**src/rtl/unit_literal_select_if.sv**
```systemverilog
// Shared literal/clause/formula types and the start/result bundle between
// the driver of a literal selection and unit_literal_select.
package unit_literal_select_pkg;

    localparam int unsigned NUM_CLAUSES     = 10;
    localparam int unsigned LITS_PER_CLAUSE = 5;
    localparam int unsigned IDX_W           = 4;
    localparam int unsigned VAR_W           = 3;

    typedef struct packed {
        logic [VAR_W-1:0] var_id;
        logic             pol;
    } lit_t;

    typedef struct packed {
        logic [IDX_W-1:0]                count;
        lit_t [LITS_PER_CLAUSE-1:0]      lits;
    } clause_t;

    typedef struct packed {
        logic [IDX_W-1:0]                count;
        clause_t [NUM_CLAUSES-1:0]       clauses;
    } formula_t;

    localparam lit_t zero_lit = '0;

endpackage

interface unit_literal_select_if;
    import unit_literal_select_pkg::*;

    logic     start;
    formula_t in_formula;
    logic     busy;
    logic     done;
    logic     find;
    lit_t     sel_lit;
    logic     sel_valid;
    logic     is_unit;
    logic     conflict;
    logic     sat;
    formula_t out_formula;

    modport master (
        output start, in_formula,
        input  busy, done, find, sel_lit, sel_valid, is_unit, conflict, sat, out_formula
    );

    modport slave (
        input  start, in_formula,
        output busy, done, find, sel_lit, sel_valid, is_unit, conflict, sat, out_formula
    );

endinterface

```
**src/rtl/unit_literal_select.sv**
```systemverilog
// Scans a latched formula one clause per cycle and picks the next literal to
// propagate: first unit clause, else first multi-literal clause's lits[0].
module unit_literal_select
    import unit_literal_select_pkg::*;
(
    input  logic                  clock,
    input  logic                  reset,
    unit_literal_select_if.slave  bus
);

    typedef enum logic [1:0] {
        IDLE = 2'd0,
        SCAN = 2'd1,
        DONE = 2'd2
    } state_t;

    state_t           state, state_d;
    logic [IDX_W-1:0] idx, idx_d;
    logic             cand_valid, cand_valid_d;
    lit_t             cand_lit, cand_lit_d;
    formula_t         formula_q, formula_d;

    lit_t             sel_lit_q, sel_lit_d;
    logic             sel_valid_q, sel_valid_d;
    logic             is_unit_q, is_unit_d;
    logic             conflict_q, conflict_d;
    logic             sat_q, sat_d;
    logic             done_q, done_d;
    logic             find_q, find_d;
    logic             busy_q, busy_d;

    logic [IDX_W-1:0] clause_idx_c;
    clause_t          cur_clause_c;
    logic             scan_end_c;

    // Saturated idx never addresses past the clause array.
    always_comb begin
        clause_idx_c = (idx < IDX_W'(NUM_CLAUSES)) ? idx : '0;
        cur_clause_c = formula_q.clauses[clause_idx_c];
        scan_end_c   = (idx >= formula_q.count) || (idx >= IDX_W'(NUM_CLAUSES));
    end

    always_ff @(posedge clock) begin
        if (reset) begin
            state       <= IDLE;
            idx         <= '0;
            cand_valid  <= 1'b0;
            cand_lit    <= zero_lit;
            formula_q   <= '0;
            sel_lit_q   <= zero_lit;
            sel_valid_q <= 1'b0;
            is_unit_q   <= 1'b0;
            conflict_q  <= 1'b0;
            sat_q       <= 1'b0;
            done_q      <= 1'b0;
            find_q      <= 1'b0;
            busy_q      <= 1'b0;
        end else begin
            state       <= state_d;
            idx         <= idx_d;
            cand_valid  <= cand_valid_d;
            cand_lit    <= cand_lit_d;
            formula_q   <= formula_d;
            sel_lit_q   <= sel_lit_d;
            sel_valid_q <= sel_valid_d;
            is_unit_q   <= is_unit_d;
            conflict_q  <= conflict_d;
            sat_q       <= sat_d;
            done_q      <= done_d;
            find_q      <= find_d;
            busy_q      <= busy_d;
        end
    end

    always_comb begin
        state_d      = state;
        idx_d        = idx;
        cand_valid_d = cand_valid;
        cand_lit_d   = cand_lit;
        formula_d    = formula_q;
        sel_lit_d    = sel_lit_q;
        sel_valid_d  = sel_valid_q;
        is_unit_d    = is_unit_q;
        conflict_d   = conflict_q;
        sat_d        = sat_q;
        done_d       = 1'b0;
        find_d       = 1'b0;
        busy_d       = 1'b0;

        case (state)
            IDLE: begin
                if (bus.start) begin
                    formula_d    = bus.in_formula;
                    idx_d        = '0;
                    cand_valid_d = 1'b0;
                    cand_lit_d   = zero_lit;
                    sel_lit_d    = zero_lit;
                    sel_valid_d  = 1'b0;
                    is_unit_d    = 1'b0;
                    conflict_d   = 1'b0;
                    sat_d        = 1'b0;
                    busy_d       = 1'b1;
                    state_d      = SCAN;
                end
            end

            SCAN: begin
                if (scan_end_c) begin
                    state_d = DONE;
                    done_d  = 1'b1;
                    if (cand_valid) begin
                        sel_lit_d   = cand_lit;
                        sel_valid_d = 1'b1;
                        is_unit_d   = 1'b0;
                        find_d      = 1'b1;
                    end else begin
                        sel_valid_d = 1'b0;
                        sat_d       = (formula_q.count == '0);
                    end
                end else if (cur_clause_c.count == '0) begin
                    state_d     = DONE;
                    done_d      = 1'b1;
                    conflict_d  = 1'b1;
                    sel_valid_d = 1'b0;
                end else if (cur_clause_c.count == IDX_W'(1)) begin
                    state_d     = DONE;
                    done_d      = 1'b1;
                    find_d      = 1'b1;
                    sel_lit_d   = cur_clause_c.lits[0];
                    sel_valid_d = 1'b1;
                    is_unit_d   = 1'b1;
                end else begin
                    // Oversized clause counts fall here too; lits[0] is still the pick.
                    if (!cand_valid) begin
                        cand_valid_d = 1'b1;
                        cand_lit_d   = cur_clause_c.lits[0];
                    end
                    busy_d = 1'b1;
                    idx_d  = (idx == IDX_W'(NUM_CLAUSES)) ? idx : idx + IDX_W'(1);
                end
            end

            DONE: begin
                state_d = IDLE;
            end

            default: begin
                state_d = IDLE;
            end
        endcase
    end

    assign bus.busy        = busy_q;
    assign bus.done        = done_q;
    assign bus.find        = find_q;
    assign bus.sel_lit     = sel_lit_q;
    assign bus.sel_valid   = sel_valid_q;
    assign bus.is_unit     = is_unit_q;
    assign bus.conflict    = conflict_q;
    assign bus.sat         = sat_q;
    assign bus.out_formula = formula_q;

endmodule

```
**src/flat_wrapper.sv**
```systemverilog
// flat-port wrapper written by rule: the top's interface ports become plain ports
module unit_literal_select_flat import unit_literal_select_pkg::*;
  (clock, reset, bus_start, bus_in_formula, bus_busy, bus_done, bus_find, bus_sel_lit, bus_sel_valid, bus_is_unit, bus_conflict, bus_sat, bus_out_formula);
  unit_literal_select_if bus_i ();
  input  logic clock;
  input  logic reset;
  input wire logic [$bits(bus_i.start)-1:0] bus_start;
  input wire logic [$bits(bus_i.in_formula)-1:0] bus_in_formula;
  output wire logic [$bits(bus_i.busy)-1:0] bus_busy;
  output wire logic [$bits(bus_i.done)-1:0] bus_done;
  output wire logic [$bits(bus_i.find)-1:0] bus_find;
  output wire logic [$bits(bus_i.sel_lit)-1:0] bus_sel_lit;
  output wire logic [$bits(bus_i.sel_valid)-1:0] bus_sel_valid;
  output wire logic [$bits(bus_i.is_unit)-1:0] bus_is_unit;
  output wire logic [$bits(bus_i.conflict)-1:0] bus_conflict;
  output wire logic [$bits(bus_i.sat)-1:0] bus_sat;
  output wire logic [$bits(bus_i.out_formula)-1:0] bus_out_formula;
  assign bus_i.start = bus_start;
  assign bus_i.in_formula = bus_in_formula;
  assign bus_busy = bus_i.busy;
  assign bus_done = bus_i.done;
  assign bus_find = bus_i.find;
  assign bus_sel_lit = bus_i.sel_lit;
  assign bus_sel_valid = bus_i.sel_valid;
  assign bus_is_unit = bus_i.is_unit;
  assign bus_conflict = bus_i.conflict;
  assign bus_sat = bus_i.sat;
  assign bus_out_formula = bus_i.out_formula;
  unit_literal_select u_core (.clock(clock), .reset(reset), .bus(bus_i));
endmodule
```
**config.mk**
```make
export PLATFORM = ihp-sg13g2
export DESIGN_NAME = unit_literal_select_flat
export DESIGN_NICKNAME = d
export VERILOG_FILES = /design/src/rtl/unit_literal_select_if.sv /design/src/rtl/unit_literal_select.sv /design/src/flat_wrapper.sv
export SDC_FILE = /design/constraint.sdc
export NUM_CORES = 1
export LEC_CHECK = 0
export BUFFER_PORTS_ARGS = -buffer_cell sg13g2_buf_2
export CORE_UTILIZATION = 45
export CTS_CLUSTER_DIAMETER = 40
export DETAILED_ROUTE_END_ITERATION = 6
export PLACE_DENSITY = 0.78
export SETUP_SLACK_MARGIN = 0.15
export SLEW_MARGIN = 20
export SYNTH_ARGS = -nofsm -noshare
export SYNTH_HDL_FRONTEND = slang
export SYNTH_SLANG_ARGS = --single-unit
```
**constraint.sdc**
```tcl
create_clock -name clock -period 1.75 [get_ports clock]
set_clock_uncertainty 0.2 [all_clocks]
set_input_delay 0 -clock clock [delete_from_list [all_inputs] [get_ports clock]]
set_output_delay 0 -clock clock [all_outputs]
set_load 0.05 [all_outputs]
```
==> results of run 1 <==
[worst register-to-register path: stages (launching register included)]
cell      delay (ns)
dfrbpq_2        0.21
buf_8           0.09
o21ai_1         0.12
nand2_2         0.10
a221oi_1        0.18
or4_1           0.15
nand4_1         0.15
buf_4           0.14
o21ai_1         0.11
nor2b_1         0.11
[registers in the layout, summed over array words and instances (netlist names), 2 cells and up]
signal,cells
u_core.bus.sel_lit,4
u_core.cand_lit,4
u_core.state,2
u_core.bus.out_formula,244
u_core.idx,4
[report_power, final]
group          total [mW]  switching [mW]  internal, mW
registers            9.35           0.311          9.03
logic                4.04            2.56          1.48
clock network        8.23            2.45          5.78
[cell families (layout without fill, tap and decap cells)]
logic type | count (synthesis) | in the layout | synth area share (%)
other | 1 | 266 | 0.03323
buffers and inverters | 122 | 1110 | 4.328
AOI/OAI and AO/OA | 320 | 320 | 13.74
DFF | 266 | 266 | 59.66
muxes | 15 | 15 | 1.611
and+or+nand+nor | 598 | 598 | 20.63
[layer usage]
layer | track usage [%] | routed length (um) | share of wire (%) | vias to the layer above
Metal1 | - | - | - | 6779
Metal2 | 39.85 | 39850 | 50 | 7008
Metal3 | 21.65 | 31500 | 39 | 972
Metal4 | 2.516 | 8256 | 10 | 15
Metal5 | 0.06906 | 208 | 0.26 | -
[cell usage in the layout (no fill, tap or decap)]
cell / instances
buf_2: 533
nand2_1: 508
dlygate4sd3_1: 293
tiehi: 266
dfrbpq_1: 264
a21oi_1: 261
buf_1: 145
buf_16: 59
o21ai_1: 33
buf_8: 29
inv_1: 26
nand2b_1: 16
or2_1: 14
inv_2: 13
nor2_1: 12
mux2_1: 11
a221oi_1: 11
nor2b_1: 9
a21o_1: 8
nand3_1: 7
inv_4: 7
nor2_2: 5
a22oi_1: 5
buf_4: 5
mux4_1: 4
and2_1: 4
nor2b_2: 3
nor4_1: 3
nand4_1: 3
or3_1: 3
nand2b_2: 2
a21oi_2: 2
nand2_2: 2
and2_2: 2
nor3_1: 2
dfrbpq_2: 2
or4_1: 1
nand3b_1: 1
nor3_2: 1
[timing repair]
item / CTS / global route
setup endpoints to repair: 21 / 186
hold buffers: 288 / 5
resized for setup: 9 / 28
setup buffers: 7 / 6
hold endpoints to repair: 255 / 5
pin swaps: 6 / 12
[area by class of cell]
type / count / area, um^2
Clock buffer: 79 / 3148
Clock inverter: 29 / 219.5
Fill cell: 1750 / 10060
Inverter: 17 / 92.53
Multi-Input combinational cell: 933 / 7922
Sequential cell: 266 / 13030
Tie cell: 266 / 1931
Timing Repair Buffer: 985 / 10960
[worst paths after layout]
check,startpoint,end,slack (ns),depth (start not counted)
max,u_core.idx[2],u_core.idx[3],0.07,9
min,bus_in_formula[150],u_core.bus.out_formula[150],0.02,4
max reg2reg,u_core.idx[2],u_core.idx[3],0.07,9
min reg2reg,u_core.bus.conflict,u_core.bus.conflict,0.09,2
==> out/qor.yml, run 1 <==
fin_cells: 2575
cts_tree: "built"
synth_area_leaders: "dfrbpq_1, nand2_1, a21oi_1"
run_status: "complete, no violations"
timing.fmax_mhz: 596.2
endpoint_kind: "flip-flop"
die_area_um2: 65190
cts_root_buffer: "buf_8"
dieWidth_um: 255.3
die_h_um: 255.3
max_slew.worst_pin.slew_ns: 0.2460
holdWs_ns: 0.02357
final_util_pct: 78.76
clk_latency_ns: 0.33
htree_levels: 3
clk_pin_slew_worst_paths_ns: 0.03
ys_top_cells_by_count: "nand2_1, dfrbpq_1, a21oi_1"
setup_viol: 0
total_power_mw: 21.62
stdcell_area_um2: 37300
postSynthCellCount: 1322
avgViaCountPerCell: 5.737
fin_crit_ns: 1.677
cp_max_fo: 8
setup_slack_ns: 0.07285
taps: 0
drc: 0
slew_viol_final: 0
hold_violations: 0
ys_types: 29
cp.required_ns: 1.76
final_nets: 2780
avgSynthCellArea_um2: 16.52
crit_path_max_incr_delay_ns: 0.21
crit_type: "reg -> reg"
dp_slack_ns: -0.03510
drt_first_pass_iters: 5
rows: 57
synth_top_area_share_pct: 59.66
cellPowerDensity_nw_per_um2: 579.5
worst_ir_drop_vdd_mv: 27.75
max_cap_violations: 0
antenna_found_initial: 0
crit_path_top_delay_cell: "dfrbpq_2"
synth.largest_area_cell: "dfrbpq_1"
grt_pass1_vias: 14125
dp.cells: 2161
grt.overflow.total: 0
start_util_pct: 46.12
synth_top_flop_cell: "dfrbpq_1"
p_leak_nw: 1007
dp_hpwl_um: 52700
critical_path.top_delay_family: "simple AND/OR/NAND/NOR gates"
pin_count: 502
clock-sinks: 266
n_antenna_cell: 0
numPortBuffers: 501
syn_area_um2: 21840
num_vias: 14774
rsz0062_at_grt: "true"
min_period_over_period_pct: 95.84
area_growth_pct: 70.78
grt_first_pass_wirelength_um: 113600
core_um2: 47370
min_path_type: "in -> reg"
worstPathArrival_ns: 1.68
slew_headroom_pct: 90.19
crit_buf_inv: 2
wirelength_um: 79810
grt_max_degree: 9
ys_warn_count: 1
drt_iter0_drc: 1379
yosysMostFrequentCell: "nand2_1"
grt_usage_pct: 15.48
ctsLongestPathBuffers: 3
ys_seq_area_share_pct: 59.66
crit_top_cell: "o21ai_1"
fanout_violations: 0
finalSetupTns_ns: 0
gp_congestion: 0.6214
synth-seq-cells: 266
start_kind: "flip-flop"
cts_buffers: 64
wire_per_inst_um: 30.99
dpl_cell_area_um2: 28920
drive_gt1_share_pct: 25.83
cp_cell_sequence: "buf_8 -> o21ai_1 -> nand2_2 -> a221oi_1 -> or4_1 -> nand4_1 -> buf_4 -> o21ai_1 -> nor2b_1"
ant_nets: 0
Power figures use the tool's default switching activity.
==> run 2, diff against run 1 <==
--- a/config.mk
+++ b/config.mk
@@ -6,5 +6,5 @@
 export NUM_CORES = 1
 export LEC_CHECK = 0
-export BUFFER_PORTS_ARGS = -buffer_cell sg13g2_buf_2
+export BUFFER_PORTS_ARGS = -buffer_cell sg13g2_buf_1
 export CORE_UTILIZATION = 45
 export CTS_CLUSTER_DIAMETER = 40
==> constraint.sdc (replaced) <==
create_clock -name clock -period 1.75 [get_ports clock]
set_clock_uncertainty 0.2 [all_clocks]
set_input_delay 0.0875 -clock clock [delete_from_list [all_inputs] [get_ports clock]]
set_output_delay 0.0875 -clock clock [all_outputs]
set_load 0.05 [all_outputs]
==> run 2 against run 1 <==
Clock-buffer cell count grew 4. Largest power group unchanged. Sequential share of layout area grew 1.6 points. Setup slack lost 0.070 ns. Fmax shrank 4.0%. Flip-flop and latch count is the same. Sequential power is essentially flat. Cell area shrank 4.4%. Largest cell class unchanged.
==> out/qor.yml, run 2 (synthesis gave the netlist of run 1 again) <==
run_status: "complete, no violations"
dieWidth_um: 255.3
setup_slack_ns: 0.002527
rows: 57
cts_tree: "built"
grt_usage_pct: 14.91
grt.overflow.total: 0
timing.fmax_mhz: 572.3
hold_path_depth: 6
pwr-share-seq_pct: 43.5
final_cell_mix: "buf_1, nand2_1, tiehi"
metal3_length_um: 30680
avgViaCountPerCell: 5.623
grt_pass1_vias: 14114
clk_pin_slew_worst_paths_ns: 0.02
wl_metal2_um: 37810
p_sw_share_pct: 24.45
dp_hpwl_um: 51910
regToRegEndpoint: "u_core.idx[1]"
drt_iter0_drc: 1095
p_int_mw: 16.21
drive_gt1_share_pct: 6.643
wl_metal4_um: 7409
wire_per_inst_um: 30.10
antenna_found_initial: 0
wirelength_um: 76130
die_h_um: 255.3
clock-sinks: 266
cellPowerDensity_nw_per_um2: 601.5
drc: 0
rsz0062_at_grt: "true"
hp-start: "bus_start"
min_period_over_period_pct: 99.86
pin_count: 502
holdWs_ns: 0.02829
cts_root_buffer: "buf_8"
start_kind: "flip-flop"
p_leak_nw: 1047
numPortBuffers: 501
die_area_um2: 65190
htree_levels: 3
n_antenna_cell: 0
cts_buffers: 64
taps: 0
dp_slack_ns: -0.008172
worst_ir_drop_vdd_mv: 9.077
worstReg2RegStart: "u_core.idx[1]"
endpoint_kind: "flip-flop"
rrSetupSlack_ns: 0.003
cp.required_ns: 1.75
ant_nets: 0
r2r_cells: 10
hold_violations: 0
slew_viol_final: 0
drt_first_pass_iters: 5
min_to: "u_core.bus.out_formula[96]"
ctsLongestPathBuffers: 3
largest_reg_flops: 244
layout_commonest_cell: "buf_1"
min_path_type: "in -> reg"
final_nets: 2730
crit_type: "reg -> reg"
num-fill-cells: 1923
grt_max_degree: 9
gp_congestion: 0.6225
cp_max_fo: 8
start_util_pct: 46.12
grt_first_pass_wirelength_um: 110200
slew_headroom_pct: 88.26
max_slew.worst_pin.slew_ns: 0.2945
num_vias: 14221
switchingPower_mw: 5.246
setup_viol: 0
fanout_violations: 0
worstPathArrival_ns: 1.75
p_comb_share_pct: 17.3
p_clk_share_pct: 39.2
core_um2: 47370
max_cap_violations: 0
clk_latency_ns: 0.33
area_growth_pct: 63.31
fin_crit_ns: 1.747
==> run 2: cell count changes in the layout (fill, tap and decap cells not counted), moves of 3 or more <==
| cell | change |
|---|---|
| nor2_1 | +4 |
| nor2_2 | -4 |
| buf_2 | -495 |
| buf_4 | +3 |
| dlygate4sd3_1 | -48 |
| buf_1 | +494 |
==> run 2: area by class of cell <==
cell class | instances | area (um^2) | area share, %
clock buffer | 83 | 3264 | 9.150
clock inverter | 29 | 219.5 | 0.6154
tie | 266 | 1931 | 5.412
multi-input combinational | 933 | 7914 | 22.19
timing repair buffer | 935 | 9217 | 25.84
inverter | 17 | 94.35 | 0.2645
sequential | 266 | 13030 | 36.53
==> run 2: power by group through the flow <==
stage / registers (mW) / logic (mW) / clock network [mW]
2_1_floorplan: 10.2 / 1.17 / 0
3_3_place_gp: 9.36 / 3.11 / 0
3_5_place_dp: 9.37 / 3.15 / 0
4_1_cts: 9.31 / 3.52 / 8.40
5_1_grt: 9.37 / 3.95 / 8.69
6_report: 9.33 / 3.71 / 8.42
==> run 2: worst max-delay path: stages, from the launching register on <==
cell	delay (ns)
dfrbpq_1	0.18
nor2b_2	0.12
buf_8	0.09
mux4_1	0.22
mux2_1	0.13
or4_1	0.21
nand4_1	0.07
buf_2	0.14
buf_1	0.09
nand3_1	0.08
a21oi_1	0.07
==> run 2: stage by stage <==
stage	power, mW	instance area (um^2)	setup TNS, ns	utilization [%]	std cells
3_5_place_dp	12.52	27970	-0.01286	59.04	2168
2_1_floorplan	11.39	23770	-0.09317	-	1587
3_3_place_gp	12.46	27960	0	59.02	2167
4_1_cts	21.23	35580	0	75.12	2529
5_1_grt	22.02	35670	-0.3933	75.31	2529
6_report	21.46	35670	0	75.31	2529
==> run 2: what timing repair did <==
action                     in CTS  in global routing
setup endpoints to repair      22                123
pin swaps                       9                  8
resized for setup              24                 32
hold buffers                  245                  0
hold endpoints to repair      249                  0
setup buffers                   4                  0
==> run 2: worst max path at each step <==
stage / from / cells past startpoint / endpoint
2_1_floorplan: u_core.idx[1] / 11 / u_core.bus.is_unit
3_3_place_gp: u_core.idx[3] / 9 / u_core.idx[3]
3_5_place_dp: u_core.idx[3] / 9 / u_core.cand_lit[1]
4_1_cts: u_core.idx[1] / 10 / u_core.idx[1]
5_1_grt: u_core.idx[3] / 9 / u_core.idx[3]
6_report: u_core.idx[1] / 10 / u_core.idx[1]
==> run 2: per-layer routing <==
layer / global-route usage (%) / part of all wire, % / up-vias
Metal1: - / - / 6682
Metal2: 37.46 / 50 / 6693
Metal3: 21.05 / 40 / 834
Metal4: 3.027 / 9.7 / 12
Metal5: 0.1434 / 0.29 / -
==> run 3, diff against run 2 <==
SETUP_SLACK_MARGIN = not set   (was 0.15)
==> run 3 against run 2 <==
Cell count is 0.40% lower. Largest cell class unchanged. Combinational power barely moved. Power shrank 0.45%. Non-clock buffer count is 5 lower. Hold slack better by 0.066 ns. Wire length up 2.1%. Fmax is 1.8% higher. Global-route usage increased by 0.20 points. Critical endpoint unchanged. Critical path depth fell by 1.
==> out/qor.yml, run 3 (synthesis gave the netlist of run 1 again) <==
cp_cell_sequence: "nor2b_2 -> mux4_1 -> mux2_1 -> or4_1 -> nand4_1 -> buf_4 -> buf_1 -> nand3_1 -> a21oi_1"
clock-sinks: 266
area_growth_pct: 62.64
dieWidth_um: 255.3
taps: 0
finalSetupTns_ns: 0
wirelength_um: 77720
ant_nets: 0
min_path_type: "reg -> reg"
cts_root_buffer: "buf_8"
grt_pass1_vias: 13870
metal3_usage_pct: 20.86
grt_most_used_layer: "Metal2"
slew_headroom_pct: 88.14
largest_reg_flops: 244
grt.overflow.total: 0
ctsLongestPathBuffers: 3
slew_viol_final: 0
gp_congestion: 0.6405
timing.fmax_mhz: 582.4
max_cap_violations: 0
avgViaCountPerCell: 5.720
crit_path_max_incr_delay_ns: 0.26
cp.required_ns: 1.75
htree_levels: 3
pin_count: 502
fin_crit_ns: 1.717
core_um2: 47370
crit_path_top_delay_cell: "mux4_1"
drt_iter0_drc: 1154
cellPowerDensity_nw_per_um2: 601.3
p_leak_nw: 1049
min_period_over_period_pct: 98.11
grt_util_metal4_pct: 2.609
cts_buffers: 63
worst_ir_drop_vdd_mv: 15.39
grt_max_degree: 9
die_area_um2: 65190
grt_first_pass_wirelength_um: 111100
run_status: "complete, no violations"
total_power_mw: 21.36
antenna_found_initial: 0
fanout_violations: 0
rows: 57
clk_latency_ns: 0.32
numPortBuffers: 501
start_kind: "flip-flop"
drc: 0
start_util_pct: 46.12
layout_commonest_cell: "buf_1"
endpoint_kind: "flip-flop"
num-fill-cells: 1939
crit_type: "reg -> reg"
die_h_um: 255.3
dp.cells: 2155
cp_max_fo: 8
cts_tree: "built"
wire_per_inst_um: 30.85
fin_cells: 2519
n_antenna_cell: 0
final_nets: 2724
dp_hpwl_um: 51570
drt_first_pass_iters: 5
holdWs_ns: 0.09433
gr-usage-metal2_pct: 39.21
max_slew.worst_pin.slew_ns: 0.2974
rsz0062_at_grt: "true"
num_vias: 14408
worstPathArrival_ns: 1.72
clk_pin_slew_worst_paths_ns: 0.03
drive_gt1_share_pct: 5.796
hold_violations: 0
grt_usage_pct: 15.12
setup_viol: 0
final_cell_mix: "buf_1, nand2_1, tiehi"
## run 3: cell types whose count changed in the layout (fill, tap and decap cells not counted), sizes merged
cell,previous run,this run
inv,46,45
buf,773,761
dlygate4sd3,245,248
## run 3: worst paths after layout
path | depth (start not counted) | slack, ns | from | to
max reg2reg | 9 | 0.03 | u_core.idx[1] | u_core.idx[1]
min | 2 | 0.09 | u_core.bus.out_formula[113] | u_core.bus.out_formula[113]
min reg2reg | 2 | 0.09 | u_core.bus.out_formula[113] | u_core.bus.out_formula[113]
max | 9 | 0.03 | u_core.idx[1] | u_core.idx[1]
## run 3: cell type report
class | count | area (um^2) | area share, %
Sequential cell | 266 | 13030 | 36.69
Timing Repair Buffer | 930 | 9174 | 25.82
Multi-Input combinational cell | 933 | 7884 | 22.19
Clock buffer | 79 | 3192 | 8.984
Tie cell | 266 | 1931 | 5.434
Clock inverter | 28 | 219.5 | 0.6180
Inverter | 17 | 92.53 | 0.2605
## run 3: what timing repair did
item                                   in CTS  in global routing
endpoints found under the hold margin     258                  0
setup endpoints to repair                  12                 22
resized for setup                           2                 20
hold buffers                              248                  0
pin swaps                                   0                  6
gates cloned                                0                  0
setup buffers                               0                  9
## run 3: critical path, delay by kind of cell (launching register included)
family	cells	cell delay, ns
simple gates	4	0.52
flops	1	0.18
buf+inv	2	0.21
mux	2	0.39
compound gates	1	0.08
## run 3: metrics by stage
stage / area, um^2 / util (%) / setup WS [ns]
5_1_grt: 35530 / 75.00 / -0.05295
3_5_place_dp: 27920 / 58.94 / -0.03840
4_1_cts: 35380 / 74.70 / 0.0009593
6_report: 35530 / 75.00 / 0.03302
2_1_floorplan: 23770 / - / -0.01953
3_3_place_gp: 27910 / 58.93 / 0.01737
## run 3: layer usage
metal | wire length (um) | share of wire [%] | up-vias
Metal5 | 73 | 0.094 | -
Metal4 | 8551 | 11 | 10
Metal3 | 30880 | 40 | 987
Metal2 | 38210 | 49 | 6745
Metal1 | - | - | 6666
## run 3: power by group
part / switching, mW / internal, mW
Clock: 2.45 / 5.87
Combinational: 2.53 / 1.18
Sequential: 0.306 / 9.03
